**src/rtl/mul_div_unit.sv**
```systemverilog
// mul_div_unit: iterative MULT/MULTU/DIV/DIVU engine owning the HI/LO registers.
module mul_div_unit #(
    parameter int WIDTH = 32,
    parameter int CNT_W = $clog2(WIDTH + 1)
) (
    input  logic             clk,
    input  logic             reset,
    input  logic             start,
    input  logic [1:0]       op,
    input  logic [WIDTH-1:0] SrcA,
    input  logic [WIDTH-1:0] SrcB,
    input  logic             mthi,
    input  logic             mtlo,
    output logic             busy,
    output logic             done,
    output logic [WIDTH-1:0] hi,
    output logic [WIDTH-1:0] lo
);
    localparam logic [1:0] IDLE  = 2'd0;
    localparam logic [1:0] RUN   = 2'd1;
    localparam logic [1:0] FIXUP = 2'd2;

    logic [1:0]         state_q, state_d;
    logic [CNT_W-1:0]   cnt_q, cnt_d;
    logic [2*WIDTH-1:0] acc_q, acc_d;
    logic [WIDTH-1:0]   rem_q, rem_d, m_q, m_d, hi_q, hi_d, lo_q, lo_d;
    logic               div_q, div_d, neg_res_q, neg_res_d, neg_rem_q, neg_rem_d;
    logic               dz_q, dz_d, done_q, done_d;

    logic               neg_a, neg_b, ge;
    logic [WIDTH-1:0]   abs_a, abs_b;
    logic [WIDTH:0]     mul_sum, rem_sh;
    logic [2*WIDTH-1:0] prod;

    assign neg_a   = ~op[0] & SrcA[WIDTH-1];
    assign neg_b   = ~op[0] & SrcB[WIDTH-1];
    assign abs_a   = neg_a ? -SrcA : SrcA;
    assign abs_b   = neg_b ? -SrcB : SrcB;
    assign mul_sum = {1'b0, acc_q[2*WIDTH-1:WIDTH]} + (acc_q[0] ? {1'b0, m_q} : '0);
    // Divide keeps the dividend/quotient in the low half of acc and shifts it into the remainder.
    assign rem_sh  = {rem_q, acc_q[WIDTH-1]};
    assign ge      = rem_sh >= {1'b0, m_q};
    assign prod    = neg_res_q ? -acc_q : acc_q;

    always_comb begin
        state_d   = state_q;
        cnt_d     = cnt_q;
        acc_d     = acc_q;
        rem_d     = rem_q;
        m_d       = m_q;
        hi_d      = hi_q;
        lo_d      = lo_q;
        div_d     = div_q;
        neg_res_d = neg_res_q;
        neg_rem_d = neg_rem_q;
        dz_d      = dz_q;
        done_d    = 1'b0;
        if (state_q == IDLE) begin
            if (start) begin
                div_d     = op[1];
                neg_res_d = neg_a ^ neg_b;
                neg_rem_d = neg_a;
                dz_d      = op[1] & ~|SrcB;
                m_d       = op[1] ? abs_b : abs_a;
                acc_d     = {{WIDTH{1'b0}}, op[1] ? abs_a : abs_b};
                rem_d     = '0;
                cnt_d     = '0;
                state_d   = RUN;
            end else begin
                hi_d = mthi ? SrcA : hi_q;
                lo_d = mtlo ? SrcA : lo_q;
            end
        end else if (state_q == RUN) begin
            acc_d   = div_q ? {acc_q[2*WIDTH-2:0], ge} : {mul_sum, acc_q[WIDTH-1:1]};
            rem_d   = !div_q ? rem_q : (ge ? rem_sh[WIDTH-1:0] - m_q : rem_sh[WIDTH-1:0]);
            cnt_d   = cnt_q + CNT_W'(1);
            state_d = (cnt_q == CNT_W'(WIDTH - 1)) ? FIXUP : RUN;
        end else if (state_q == FIXUP) begin
            // A zero divisor leaves |SrcA| in the remainder, so re-signing it restores raw SrcA.
            hi_d    = div_q ? (neg_rem_q ? -rem_q : rem_q) : prod[2*WIDTH-1:WIDTH];
            lo_d    = div_q ? (dz_q ? '1 : (neg_res_q ? -acc_q[WIDTH-1:0] : acc_q[WIDTH-1:0]))
                            : prod[WIDTH-1:0];
            done_d  = 1'b1;
            state_d = IDLE;
        end else begin
            state_d = IDLE;
        end
    end

    always_ff @(posedge clk or posedge reset) begin
        if (reset) begin
            state_q   <= IDLE;
            cnt_q     <= '0;
            acc_q     <= '0;
            rem_q     <= '0;
            m_q       <= '0;
            hi_q      <= '0;
            lo_q      <= '0;
            div_q     <= 1'b0;
            neg_res_q <= 1'b0;
            neg_rem_q <= 1'b0;
            dz_q      <= 1'b0;
            done_q    <= 1'b0;
        end else begin
            state_q   <= state_d;
            cnt_q     <= cnt_d;
            acc_q     <= acc_d;
            rem_q     <= rem_d;
            m_q       <= m_d;
            hi_q      <= hi_d;
            lo_q      <= lo_d;
            div_q     <= div_d;
            neg_res_q <= neg_res_d;
            neg_rem_q <= neg_rem_d;
            dz_q      <= dz_d;
            done_q    <= done_d;
        end
    end

    assign busy = state_q != IDLE;
    assign done = done_q;
    assign hi   = hi_q;
    assign lo   = lo_q;
endmodule

```
**config.mk**
```make
export PLATFORM = asap7
export DESIGN_NAME = mul_div_unit
export DESIGN_NICKNAME = d
export VERILOG_FILES = /design/src/rtl/mul_div_unit.sv
export SDC_FILE = /design/constraint.sdc
export NUM_CORES = 1
export LEC_CHECK = 0
export ABC_CLOCK_PERIOD_IN_PS = 630
export BUFFER_PORTS_ARGS = -buffer_cell BUFx2_ASAP7_75t_R
export CORE_MARGIN = 0.5
export CORE_UTILIZATION = 45
export CORNER = TC
export CTS_CLUSTER_SIZE = 25
export DETAILED_ROUTE_END_ITERATION = 8
export GPL_ROUTABILITY_DRIVEN = 1
export GPL_TIMING_DRIVEN = 0
export PLACE_DENSITY = 0.63
export SLEW_MARGIN = 25
export SYNTH_ARGS = -nofsm -noshare
export SYNTH_HDL_FRONTEND = slang
export SYNTH_SLANG_ARGS = --single-unit
export TNS_END_PERCENT = 5
```
**constraint.sdc**
```tcl
# times in ps, capacitances in fF
create_clock -name clk -period 630 [get_ports clk]
set_clock_uncertainty 5 [all_clocks]
set_input_delay 31.5 -clock clk [delete_from_list [all_inputs] [get_ports clk]]
set_output_delay 31.5 -clock clk [all_outputs]
set_load 1 [all_outputs]
```
==> qor.txt, run 1 <==
status = complete, no violations
Initial Utilization = 45.2%
FP Rows = 96
Syn Inst Count = 2432
die width = 27.0 microns
GRT Residual Overflow = 0
Crit. End Element = flop
IO Count = 137
largest family of logic cells by synthesized area = compound AO/OA/AOI/OAI gates
part of the power in registers = 16.5%
placed wire-length estimate = 8270 microns
DRC = 0
wire length on M2 = 3580 microns
GPL Wtd Cong = 0.654
Die Area = 728 sq um
H-Tree Depth = 1
part of the power in combinational logic = 76.7%
final net count = 2910
GRT Util Overall = 16.5%
TritonCTS Buffers = 15
Internal = 2.72 mW
Fillers = 3650
Crit path required time = 701 ps
Startpoint Class = flop
hold_ws = 4.95 ps
fmax = 1600 MHz
dominant cells by area after synthesis = DFFASRHQNx1 26%, XNOR2x2 10%, AO21x1 8.4%, AND2x2 4.6%, BUFx2 4.3%
Design Power = 4.93 mW
worst setup margin = 4.26 ps
min Tclk post-route = 626 ps
share of the synthesized area in the top cell type = 25.6%
Pleak = 250 nW
Yosys cell types = 49
adder-cell share of the synthesized area = 1.26%
dpl ws = -54.8 ps
CP max FO = 19
number of diodes = 0
cell area after synthesis = 304 sq um
Final Cycle Share = 99.3%
share of cells above drive strength 1 = 42.0%
router iterations before antenna repair = 5
pin count of the biggest net entering global routing = 47
multi-input gate area in the final layout = 201 sq um
leading area contributor after synthesis = DFFASRHQNx1
pwr dens = 14500 nW/um^2
Hold Vio Cnt, Final = 0
most frequent cells in the layout = 357 x BUFx2, 290 x AO21x1, 205 x DFFASRHQNx1, 205 x TIEHIx1, 201 x INVx1
Worst EP arrival = 697 ps
Ys Warns = 1
Worst Tran Pin Value = 150 ps
core box area = 672 sq um
max cap viols = 0
# setup viols final = 0
syn avg cell area = 0.125 sq um
DR WL M3 = 4910 microns
PortBufs = 134
Clock Power Share = 6.8%
CTS max path bufs = 3
dominant register cell in the synthesized netlist = DFFASRHQNx1
Post-Route Utilization = 50.7%
vias = 26700
Compound-Gate Fraction of Synth Area = 28.1%
post-route ant nets = 0
Crit Path Category = flop to flop
commonest non-fill, non-tap cell in the layout = BUFx2
Reg clk slew, reported paths = 17 ps
post-synthesis simple-gate area fraction = 23.2%
FFs w/ async S/R, synth = 100%
1st-iter DRT viols = 709
Wirelength per Cell = 3.34 microns
clock sink count = 205
synthesized flop and latch total = 205
Register Area = 77.7 sq um
worst skew pair latency = 87 ps
vias in the first global route = 22700
VDD IR max = 4.75 mV
Routed WL = 10300 microns
Root Driver = BUFx8
first-pass GRT wire length = 14500 microns
sequential element share of the synthesized area = 25.6%
area delta synth->final = 12.2%
relative slew slack = 53.0%
HP Class = input port to flop
Die Y = 27.0 microns
Slew Limit Fails = 0
sw frac = 44.7%
Vias/cell = 8.66
CTS tree = built
Switch Pwr = 2.20 mW
M4 wire len = 1540 microns
xor/xnor share of the synthesized area = 13.7%
Yosys cell counts, types with 26 or more instances:
master and instances:
AND4x1 49, XOR2x2 58, AND2x2 159, OR3x1 88
AO32x1 63, OA211x2 102, AND3x1 92, AO221x1 29
NOR2x1 127, AOI21x1 28, MAJx2 26, NAND2x1 123
BUFx2 179, OA22x2 27, OA21x2 107, OAI21x1 46
AO21x1 290, OR2x2 61, DFFASRHQNx1 205, XNOR2x2 197
INVx1 202
power groups by stage:
stage / Sequential, mW / Clock [mW] / Combinational, mW
floorplan: 0.794 / 0 / 3.12
global placement: 0.824 / 0 / 3.68
detailed placement: 0.822 / 0 / 3.70
CTS: 0.812 / 0.336 / 3.72
global route: 0.825 / 0.349 / 3.89
finish: 0.814 / 0.337 / 3.78
routing by layer:
metal	vias up	track usage (%)	part of all wire [%]
M7	-	0	0
M6	0	0	0.039
M5	4	2.93	2.7
M4	235	6.04	15
M3	2428	33.0	48
M2	14900	38.5	35
M1	9130	-	-
logic make-up after synthesis:
group / Yosys count
compound gates: 767
xor+xnor: 260
simple gates: 763
flops: 205
buf+inv: 408
other cells: 1
fa+ha+maj: 28
area by class of cell:
cell class              instances  area share (%)
clock inverters                 6           0.227
inverters                     204            2.64
plain buffers                 203            4.70
tie cells                     205            2.63
well taps                     241            2.06
multi-input cells            1818            59.0
flip-flops and latches        205            22.8
clock buffers                  19            1.51
repair buffers                185            4.43
through the flow:
| stage | cells | TNS, ps | instance area, sq um |
|---|---|---|---|
| floorplan | 2636 | 0 | 313 |
| global placement | 3011 | -34796 | 330 |
| detailed placement | 3016 | -331 | 332 |
| CTS | 3086 | 0 | 341 |
| global route | 3086 | -0.0263 | 341 |
| finish | 3086 | 0 | 341 |
flip-flops by register name, indices dropped and copies added (netlist names), 2 cells and up:
name	cells
acc_q	64
hi	32
lo	32
m_q	32
rem_q	32
cnt_q	6
state_q	2
worst paths after layout:
check                                          start                    end  depth (start not counted)  slack (ps)
worst min-delay path                        SrcB[28]    m_q[28]$_DFFE_PP0P_                          3           5
min in group asynchronous                      reset  rem_q[31]$_DFFE_PP0P_                          6          16
worst min register to register    hi[23]$_DFFE_PP0P_     hi[23]$_DFFE_PP0P_                          1          53
worst max register to register  acc_q[0]$_DFFE_PP0P_  acc_q[55]$_DFFE_PP0P_                         16           4
max in group asynchronous                      reset  acc_q[36]$_DFFE_PP0P_                          8         477
worst max-delay path            acc_q[0]$_DFFE_PP0P_  acc_q[55]$_DFFE_PP0P_                         16           4
timing repair:
item / in CTS / in global routing
gates cloned: 0 / 0
setup endpoints to repair: 11 / 3
pin swaps: 0 / 1
gates resized for setup: 3 / 3
setup buffers: 1 / 0
hold buffers: 45 / 0
hold endpoints to repair: 78 / 0
worst max-delay path, stage by stage, from the launching register on:
cell and delay, ps:
DFFASRHQNx1 74, BUFx6f 33, BUFx3 34, BUFx6f 33
BUFx10 36, OR2x2 31, FAx1 34, INVx1 24
AO21x1 25, OA33x2 42, OA211x2 42, OA211x2 36
OA31x2 29, OA22x2 31, OA22x2 30, XNOR2x1 20
AO222x2 42
Note: power is estimated with default switching activity, not from simulation.
==> inputs of run 2 (changes only) <==
--- a/config.mk
+++ b/config.mk
@@ -15,6 +15,7 @@
 export GPL_ROUTABILITY_DRIVEN = 1
 export GPL_TIMING_DRIVEN = 0
 export PLACE_DENSITY = 0.63
+export RECOVER_POWER = 100
 export SLEW_MARGIN = 25
 export SYNTH_ARGS = -nofsm -noshare
 export SYNTH_HDL_FRONTEND = slang
==> run 2 against run 1 <==
Net effect: hold slack got worse by 1.5 ps; fmax is essentially flat; clock power about the same; routed wire length about the same; first-iteration DRC count shrank 1.7%; setup slack better by 0.36 ps; die area unchanged; sequential power about the same; final cell count did not move.
==> qor.txt, run 2 (synthesis gave the netlist of run 1 again) <==
clock sink count = 205 (unchanged)
placed wire-length estimate = 8270 microns (unchanged)
max cap viols = 0 (unchanged)
r2r startpoint = acc_q[0]$_DFFE_PP0P_
CTS max path bufs = 3 (unchanged)
core box area = 672 sq um (unchanged)
most frequent cells in the layout = 368 x BUFx2, 291 x AO21x1, 205 x DFFASRHQNx1, 205 x TIEHIx1, 202 x INVx1
post-route ant nets = 0 (unchanged)
Die Y = 27.0 microns (unchanged)
cell area after layout = 338 sq um (-0.76%)
unrepaired setup endpoints after global routing = no
Crit. End Element = flop
Final Cycle Share = 99.3% (about the same)
Switch Pwr = 2.20 mW (-0.21%)
min Tclk post-route = 625 ps (-0.365 ps)
number of flip-flops in the largest register = 64 (unchanged)
H-Tree Depth = 1 (unchanged)
number of cells on the worst hold path = 4 (+1)
CP max FO = 19 (unchanged)
final net count = 2910 (unchanged)
first-pass GRT wire length = 14500 microns (unchanged)
HP Class = input port to flop
Initial Utilization = 45.2% (unchanged)
Internal = 2.70 mW (-1.0%)
placed inst area = 332 sq um (unchanged)
# setup viols final = 0 (unchanged)
DRC = 0 (unchanged)
Reg clk slew, reported paths = 17 ps (about the same)
part of the power in combinational logic = 76.5% (-0.2 points)
part of the power in registers = 16.6% (about the same)
Crit path required time = 701 ps (about the same)
Clock Power Share = 6.9% (about the same)
fin cells = 3086 (unchanged)
hold_sp = op[1]
worst r2r path cells = 16 (unchanged)
PortBufs = 134 (unchanged)
IO Count = 137 (unchanged)
sw frac = 44.9% (+0.20 points)
VDD IR max = 4.66 mV (-1.9%)
GRT Residual Overflow = 0 (unchanged)
Worst EP arrival = 697 ps (about the same)
Crit Path Category = flop to flop
Slew Limit Fails = 0 (unchanged)
pwr dens = 14500 nW/um^2 (+0.10%)
CTS tree = built
Vias/cell = 8.68 (+0.26%)
Root Driver = BUFx8
Slowest-stage cell, CP = DFFASRHQNx1
Fillers = 3672 (+0.60%)
FP Rows = 96 (unchanged)
Worst Tran Pin Value = 217 ps (+66.4 ps)
pin count of the biggest net entering global routing = 47 (unchanged)
area delta synth->final = 11.4%
Wirelength per Cell = 3.34 microns (about the same)
fmax = 1600 MHz (about the same)
GPL Wtd Cong = 0.654 (unchanged)
TritonCTS Buffers = 15 (unchanged)
worst skew pair latency = 88 ps (about the same)
hold worst-path end = acc_q[22]$_DFFE_PP0P_
die width = 27.0 microns (unchanged)
number of diodes = 0 (unchanged)
GRT Util Overall = 16.5% (unchanged)
Top reg by flops = acc_q
vias in the first global route = 22700 (unchanged)
reg-to-reg slack, setup = 5 ps (about the same)
1st-iter DRT viols = 697 (-1.7%)
relative slew slack = 32.2% (-21 points)
status = complete, no violations
placed instance count = 3016 (unchanged)
share of cells above drive strength 1 = 41.9% (-0.14 points)
Startpoint Class = flop
CP max stage delay = 74 ps (about the same)
Routed WL = 10300 microns (about the same)
commonest non-fill, non-tap cell in the layout = BUFx2
vias = 26800 (+0.26%)
Die Area = 728 sq um (unchanged)
CP startpoint = acc_q[0]$_DFFE_PP0P_
Pleak = 245 nW (-1.7%)
reg2reg end = acc_q[55]$_DFFE_PP0P_
Hold Vio Cnt, Final = 0 (unchanged)
CP Cell Sequence = BUFx6f -> BUFx3 -> BUFx6f -> BUFx10 -> OR2x2 -> FAx1 -> INVx1 -> AO21x1 -> OA33x2 -> OA211x2 -> OA211x2 -> OA31x2 -> OA22x2 -> OA22x2 -> XNOR2x1 -> AO222x2
router iterations before antenna repair = 4 (-1)
==> run 2: through the flow <==
| step | worst slack [ps] | utilization (%) | hold WS (ps) | TNS [ps] | power, mW |
|---|---|---|---|---|---|
| finish | 4.63 | 50.4 | 3.49 | 0 | 4.90 |
| floorplan | 30.8 | - | 36.0 | 0 | 3.91 |
| global placement | -191 | 49.0 | 53.2 | -34796 | 4.50 |
| detailed placement | -54.8 | 49.3 | 44.8 | -331 | 4.53 |
| global route | 0.570 | 50.4 | 1.16 | 0 | 5.02 |
| CTS | 1.78 | 50.7 | 0.578 | 0 | 4.87 |
==> run 2: how the worst max path moves through the flow <==
stage	cells after the start	endpoint	slack (ps)
final	16	acc_q[55]$_DFFE_PP0P_	5
after global routing	16	acc_q[55]$_DFFE_PP0P_	0.6
after CTS	16	acc_q[55]$_DFFE_PP0P_	2
after detailed placement	17	acc_q[55]$_DFFE_PP0P_	-55
after global placement	2	cnt_q[0]$_DFFE_PP0P_	-191
after floorplan	17	acc_q[55]$_DFFE_PP0P_	31
==> run 2: cell type report <==
cell class                 instances  area (sq um)  area share [%]
timing repair buffer             185          13.5            3.99
sequential                       205          77.7            23.0
multi-input combinational       1818           201            59.4
clock inverter                     6         0.773           0.228
inverter                         204          8.98            2.65
tap                              241          7.03            2.08
buffer                           203          15.4            4.56
tie                              205          8.97            2.65
clock buffer                      19          5.13            1.52
==> run 2: power groups by stage <==
stage | clock (mW) | sequential [mW] | combinational (mW)
2_1_floorplan | 0 | 0.794 | 3.12
5_1_grt | 0.349 | 0.824 | 3.85
3_5_place_dp | 0 | 0.822 | 3.70
3_3_place_gp | 0 | 0.824 | 3.68
6_report | 0.337 | 0.815 | 3.74
4_1_cts | 0.336 | 0.812 | 3.72
==> run 2: layer usage <==
layer / vias up / routed length [microns] / global-route usage [%]
M1: 9130 / - / -
M2: 15000 / 3580 / 38.5
M3: 2446 / 4920 / 33.0
M4: 229 / 1540 / 6.04
M5: 2 / 263 / 2.93
M6: 0 / 0 / 0
M7: - / 0 / 0
==> run 2: worst max-delay path: cells and delay by family, from the launching register on <==
kind	cells	cell delay (ps)
compound gates	8	277
fa+ha+maj	1	34
flops	1	74
xor+xnor	1	20
simple gates	1	31
buf+inv	5	159
==> run 2: what timing repair did <==
| action | 4_1_cts | 5_1_grt |
|---|---|---|
| hold buffers | 45 | 0 |
| pin swaps | 0 | 1 |
| gates resized for setup | 3 | 3 |
| setup endpoints to repair | 11 | 3 |
| setup buffers | 1 | 0 |
| endpoints found under the hold margin | 78 | 0 |
==> inputs of run 3 (changes only) <==
--- a/config.mk
+++ b/config.mk
@@ -5,6 +5,7 @@
 export SDC_FILE = /design/constraint.sdc
 export NUM_CORES = 1
 export LEC_CHECK = 0
+export ABC_AREA = 1
 export ABC_CLOCK_PERIOD_IN_PS = 630
 export BUFFER_PORTS_ARGS = -buffer_cell BUFx2_ASAP7_75t_R
 export CORE_MARGIN = 0.5
==> run 3 against run 2 <==
Net effect: global-route usage increased by 0.38 points; synthesized area grew 13%; core utilization down 0.58 points; sequential cell count unchanged.
==> qor.txt, run 3 <==
status = complete, no violations
max cap viols = 0 (unchanged)
sequential element share of the synthesized area = 22.7% (-2.9 points)
Top reg by flops = acc_q
fin cells = 3680 (+19%)
IO Count = 137 (unchanged)
M4 wire len = 1440 microns (-6.8%)
cell area after synthesis = 343 sq um (+13%)
H-Tree Depth = 1 (unchanged)
dpl ws = 188 ps (+243 ps)
DR top layer = M7
final net count = 3488 (+20%)
syn avg cell area = 0.115 sq um (-8.2%)
hold_ws = 3.35 ps (-0.139 ps)
Crit Path Category = flop to flop
DRC = 0 (unchanged)
Initial Utilization = 45.2% (-0.048 points)
reg-to-reg slack, setup = 142 ps (+137 ps)
Hold Vio Cnt, Final = 0 (unchanged)
DR WL M3 = 5770 microns (+17%)
post-synthesis simple-gate area fraction = 28.6% (+5.4 points)
unrepaired setup endpoints after global routing = no
dominant cells by area after synthesis = DFFASRHQNx1 23%, AO21x1 8.6%, OAI21x1 8.3%, NOR2x1 7.3%, NAND2x1 5.9%
placed instance count = 3588 (+19%)
FP Rows = 102 (+6.3%)
TritonCTS Buffers = 15 (unchanged)
Yosys cell types = 52 (+6.1%)
Worst Tran Pin Value = 216 ps (-1.30 ps)
CTS tree = built
largest family of logic cells by synthesized area = compound AO/OA/AOI/OAI gates
GRT Util Overall = 16.8% (+0.38 points)
pwr dens = 14700 nW/um^2 (+1.9%)
commonest non-fill, non-tap cell in the layout = INVx1
Routed WL = 11700 microns (+14%)
min Tclk post-route = 488 ps (-137 ps)
die width = 28.6 microns (+6.0%)
Root Driver = BUFx8
dominant register cell in the synthesized netlist = DFFASRHQNx1
Fillers = 4259 (+16%)
vias in the first global route = 26000 (+15%)
top post-synthesis cells by count = 424 x INVx1, 337 x AO21x1, 286 x NOR2x1
Crit. End Element = flop
Wirelength per Cell = 3.18 microns (-4.6%)
relative slew slack = 32.6% (+0.41 points)
CP max FO = 10 (-9)
worst setup margin = 142 ps (+137 ps)
GPL Wtd Cong = 0.677 (+3.5%)
Design Power = 5.57 mW (+14%)
vias = 29900 (+11%)
GRT Residual Overflow = 0 (unchanged)
Die Y = 28.6 microns (+6.0%)
most frequent cells in the layout = 428 x INVx1, 350 x BUFx2, 337 x AO21x1, 288 x NOR2x1, 243 x OAI21x1
share of cells above drive strength 1 = 27.5% (-14 points)
Slew Limit Fails = 0 (unchanged)
xor/xnor share of the synthesized area = 6.26% (-7.5 points)
Compound-Gate Fraction of Synth Area = 32.5% (+4.4 points)
count leader, synth = INVx1
1st-iter DRT viols = 557 (-20%)
CTS max path bufs = 3 (unchanged)
Worst EP arrival = 547 ps (-150 ps)
clock sink count = 205 (unchanged)
post-route ant nets = 0 (unchanged)
number of diodes = 0 (unchanged)
Reg clk slew, reported paths = 22 ps (+5 ps)
VDD IR max = 4.31 mV (-7.4%)
Post-Route Utilization = 49.8% (-0.58 points)
wire length on M2 = 4110 microns (+15%)
Ys Warns = 1 (unchanged)
placed wire-length estimate = 9800 microns (+19%)
Die Area = 818 sq um (+12%)
pin count of the biggest net entering global routing = 41 (-13%)
adder-cell share of the synthesized area = 0.157% (-1.1 points)
# setup viols final = 0 (unchanged)
PortBufs = 134 (unchanged)
HP Class = input port to flop
worst skew pair latency = 91 ps (+3 ps)
Crit path required time = 689 ps (-13 ps)
leading area contributor after synthesis = DFFASRHQNx1
synthesized flop and latch total = 205 (unchanged)
first-pass GRT wire length = 16500 microns (+14%)
Vias/cell = 8.11 (-6.6%)
Pleak = 272 nW (+11%)
Final Cycle Share = 77.5% (-22 points)
Syn Inst Count = 2989 (+23%)
Post-CTS Resized = 0 (-3)
router iterations before antenna repair = 7 (+3)
area delta synth->final = 10.2%
Startpoint Class = flop
core box area = 758 sq um (+13%)
number of flip-flops in the largest register = 64 (unchanged)
share of the synthesized area in the top cell type = 22.7% (-2.9 points)
FFs w/ async S/R, synth = 100% (unchanged)
fmax = 2050 MHz (+28%)
[run 3: cell type report]
class,instances,area [sq um],share of cell area (%)
repair buffers,205,14.9,3.96
plain buffers,164,12.8,3.40
flip-flops and latches,205,77.7,20.6
tie cells,205,8.97,2.37
clock buffers,18,4.83,1.28
well taps,256,7.46,1.98
multi-input cells,2179,230,61.0
inverters,440,19.5,5.16
clock inverters,8,1.06,0.282
[run 3: worst paths after layout]
kind	cells after the start	start	to
setup / recovery	12	m_q[25]$_DFFE_PP0P_	rem_q[24]$_DFFE_PP0P_
hold / removal	4	SrcB[5]	m_q[5]$_DFFE_PP0P_
max in group asynchronous	8	reset	rem_q[3]$_DFFE_PP0P_
hold reg to reg	1	cnt_q[5]$_DFFE_PP0P_	cnt_q[5]$_DFFE_PP0P_
setup reg to reg	12	m_q[25]$_DFFE_PP0P_	rem_q[24]$_DFFE_PP0P_
min in group asynchronous	6	reset	lo[16]$_DFFE_PP0P_
[run 3: kinds of logic after synthesis]
group           after synthesis
other cells                   1
buf+inv                     604
flops                       205
fa+ha+maj                     3
xor+xnor                    133
compound gates             1032
simple gates               1011
[run 3: layer usage]
| metal | up-vias | track usage, % |
|---|---|---|
| M7 | - | 0.170 |
| M6 | 4 | 0.0232 |
| M5 | 6 | 3.57 |
| M4 | 265 | 4.58 |
| M3 | 2460 | 35.0 |
| M2 | 16600 | 38.6 |
| M1 | 10500 | - |
[run 3: critical path: stages (launching register included)]
cell and delay, ps:
DFFASRHQNx1 94, XNOR2x2 55, AND2x2 26, AND3x1 26
NAND2x1 27, NOR2x2 20, NAND3x1 24, INVx2 11
NOR3x1 18, BUFx2 40, BUFx2 55, NOR2x1 29
OAI21x1 19
[run 3: power by group]
part / switching, mW / internal, mW
clock network: 0.169 / 0.169
registers: 0.263 / 0.691
logic: 2.51 / 1.77
total: 2.94 / 2.63
[run 3: repair_timing]
item                                    4_1_cts  5_1_grt
hold endpoints to repair                    104        0
setup buffers                                 0        0
endpoints found under the setup margin        0        0
hold buffers                                 66        0
[run 3: per-stage QoR]
stage          cell area [sq um]  TNS, ps
2_1_floorplan                352        0
3_3_place_gp                 369   -35311
3_5_place_dp                 371        0
4_1_cts                      381        0
5_1_grt                      378        0
6_report                     378        0
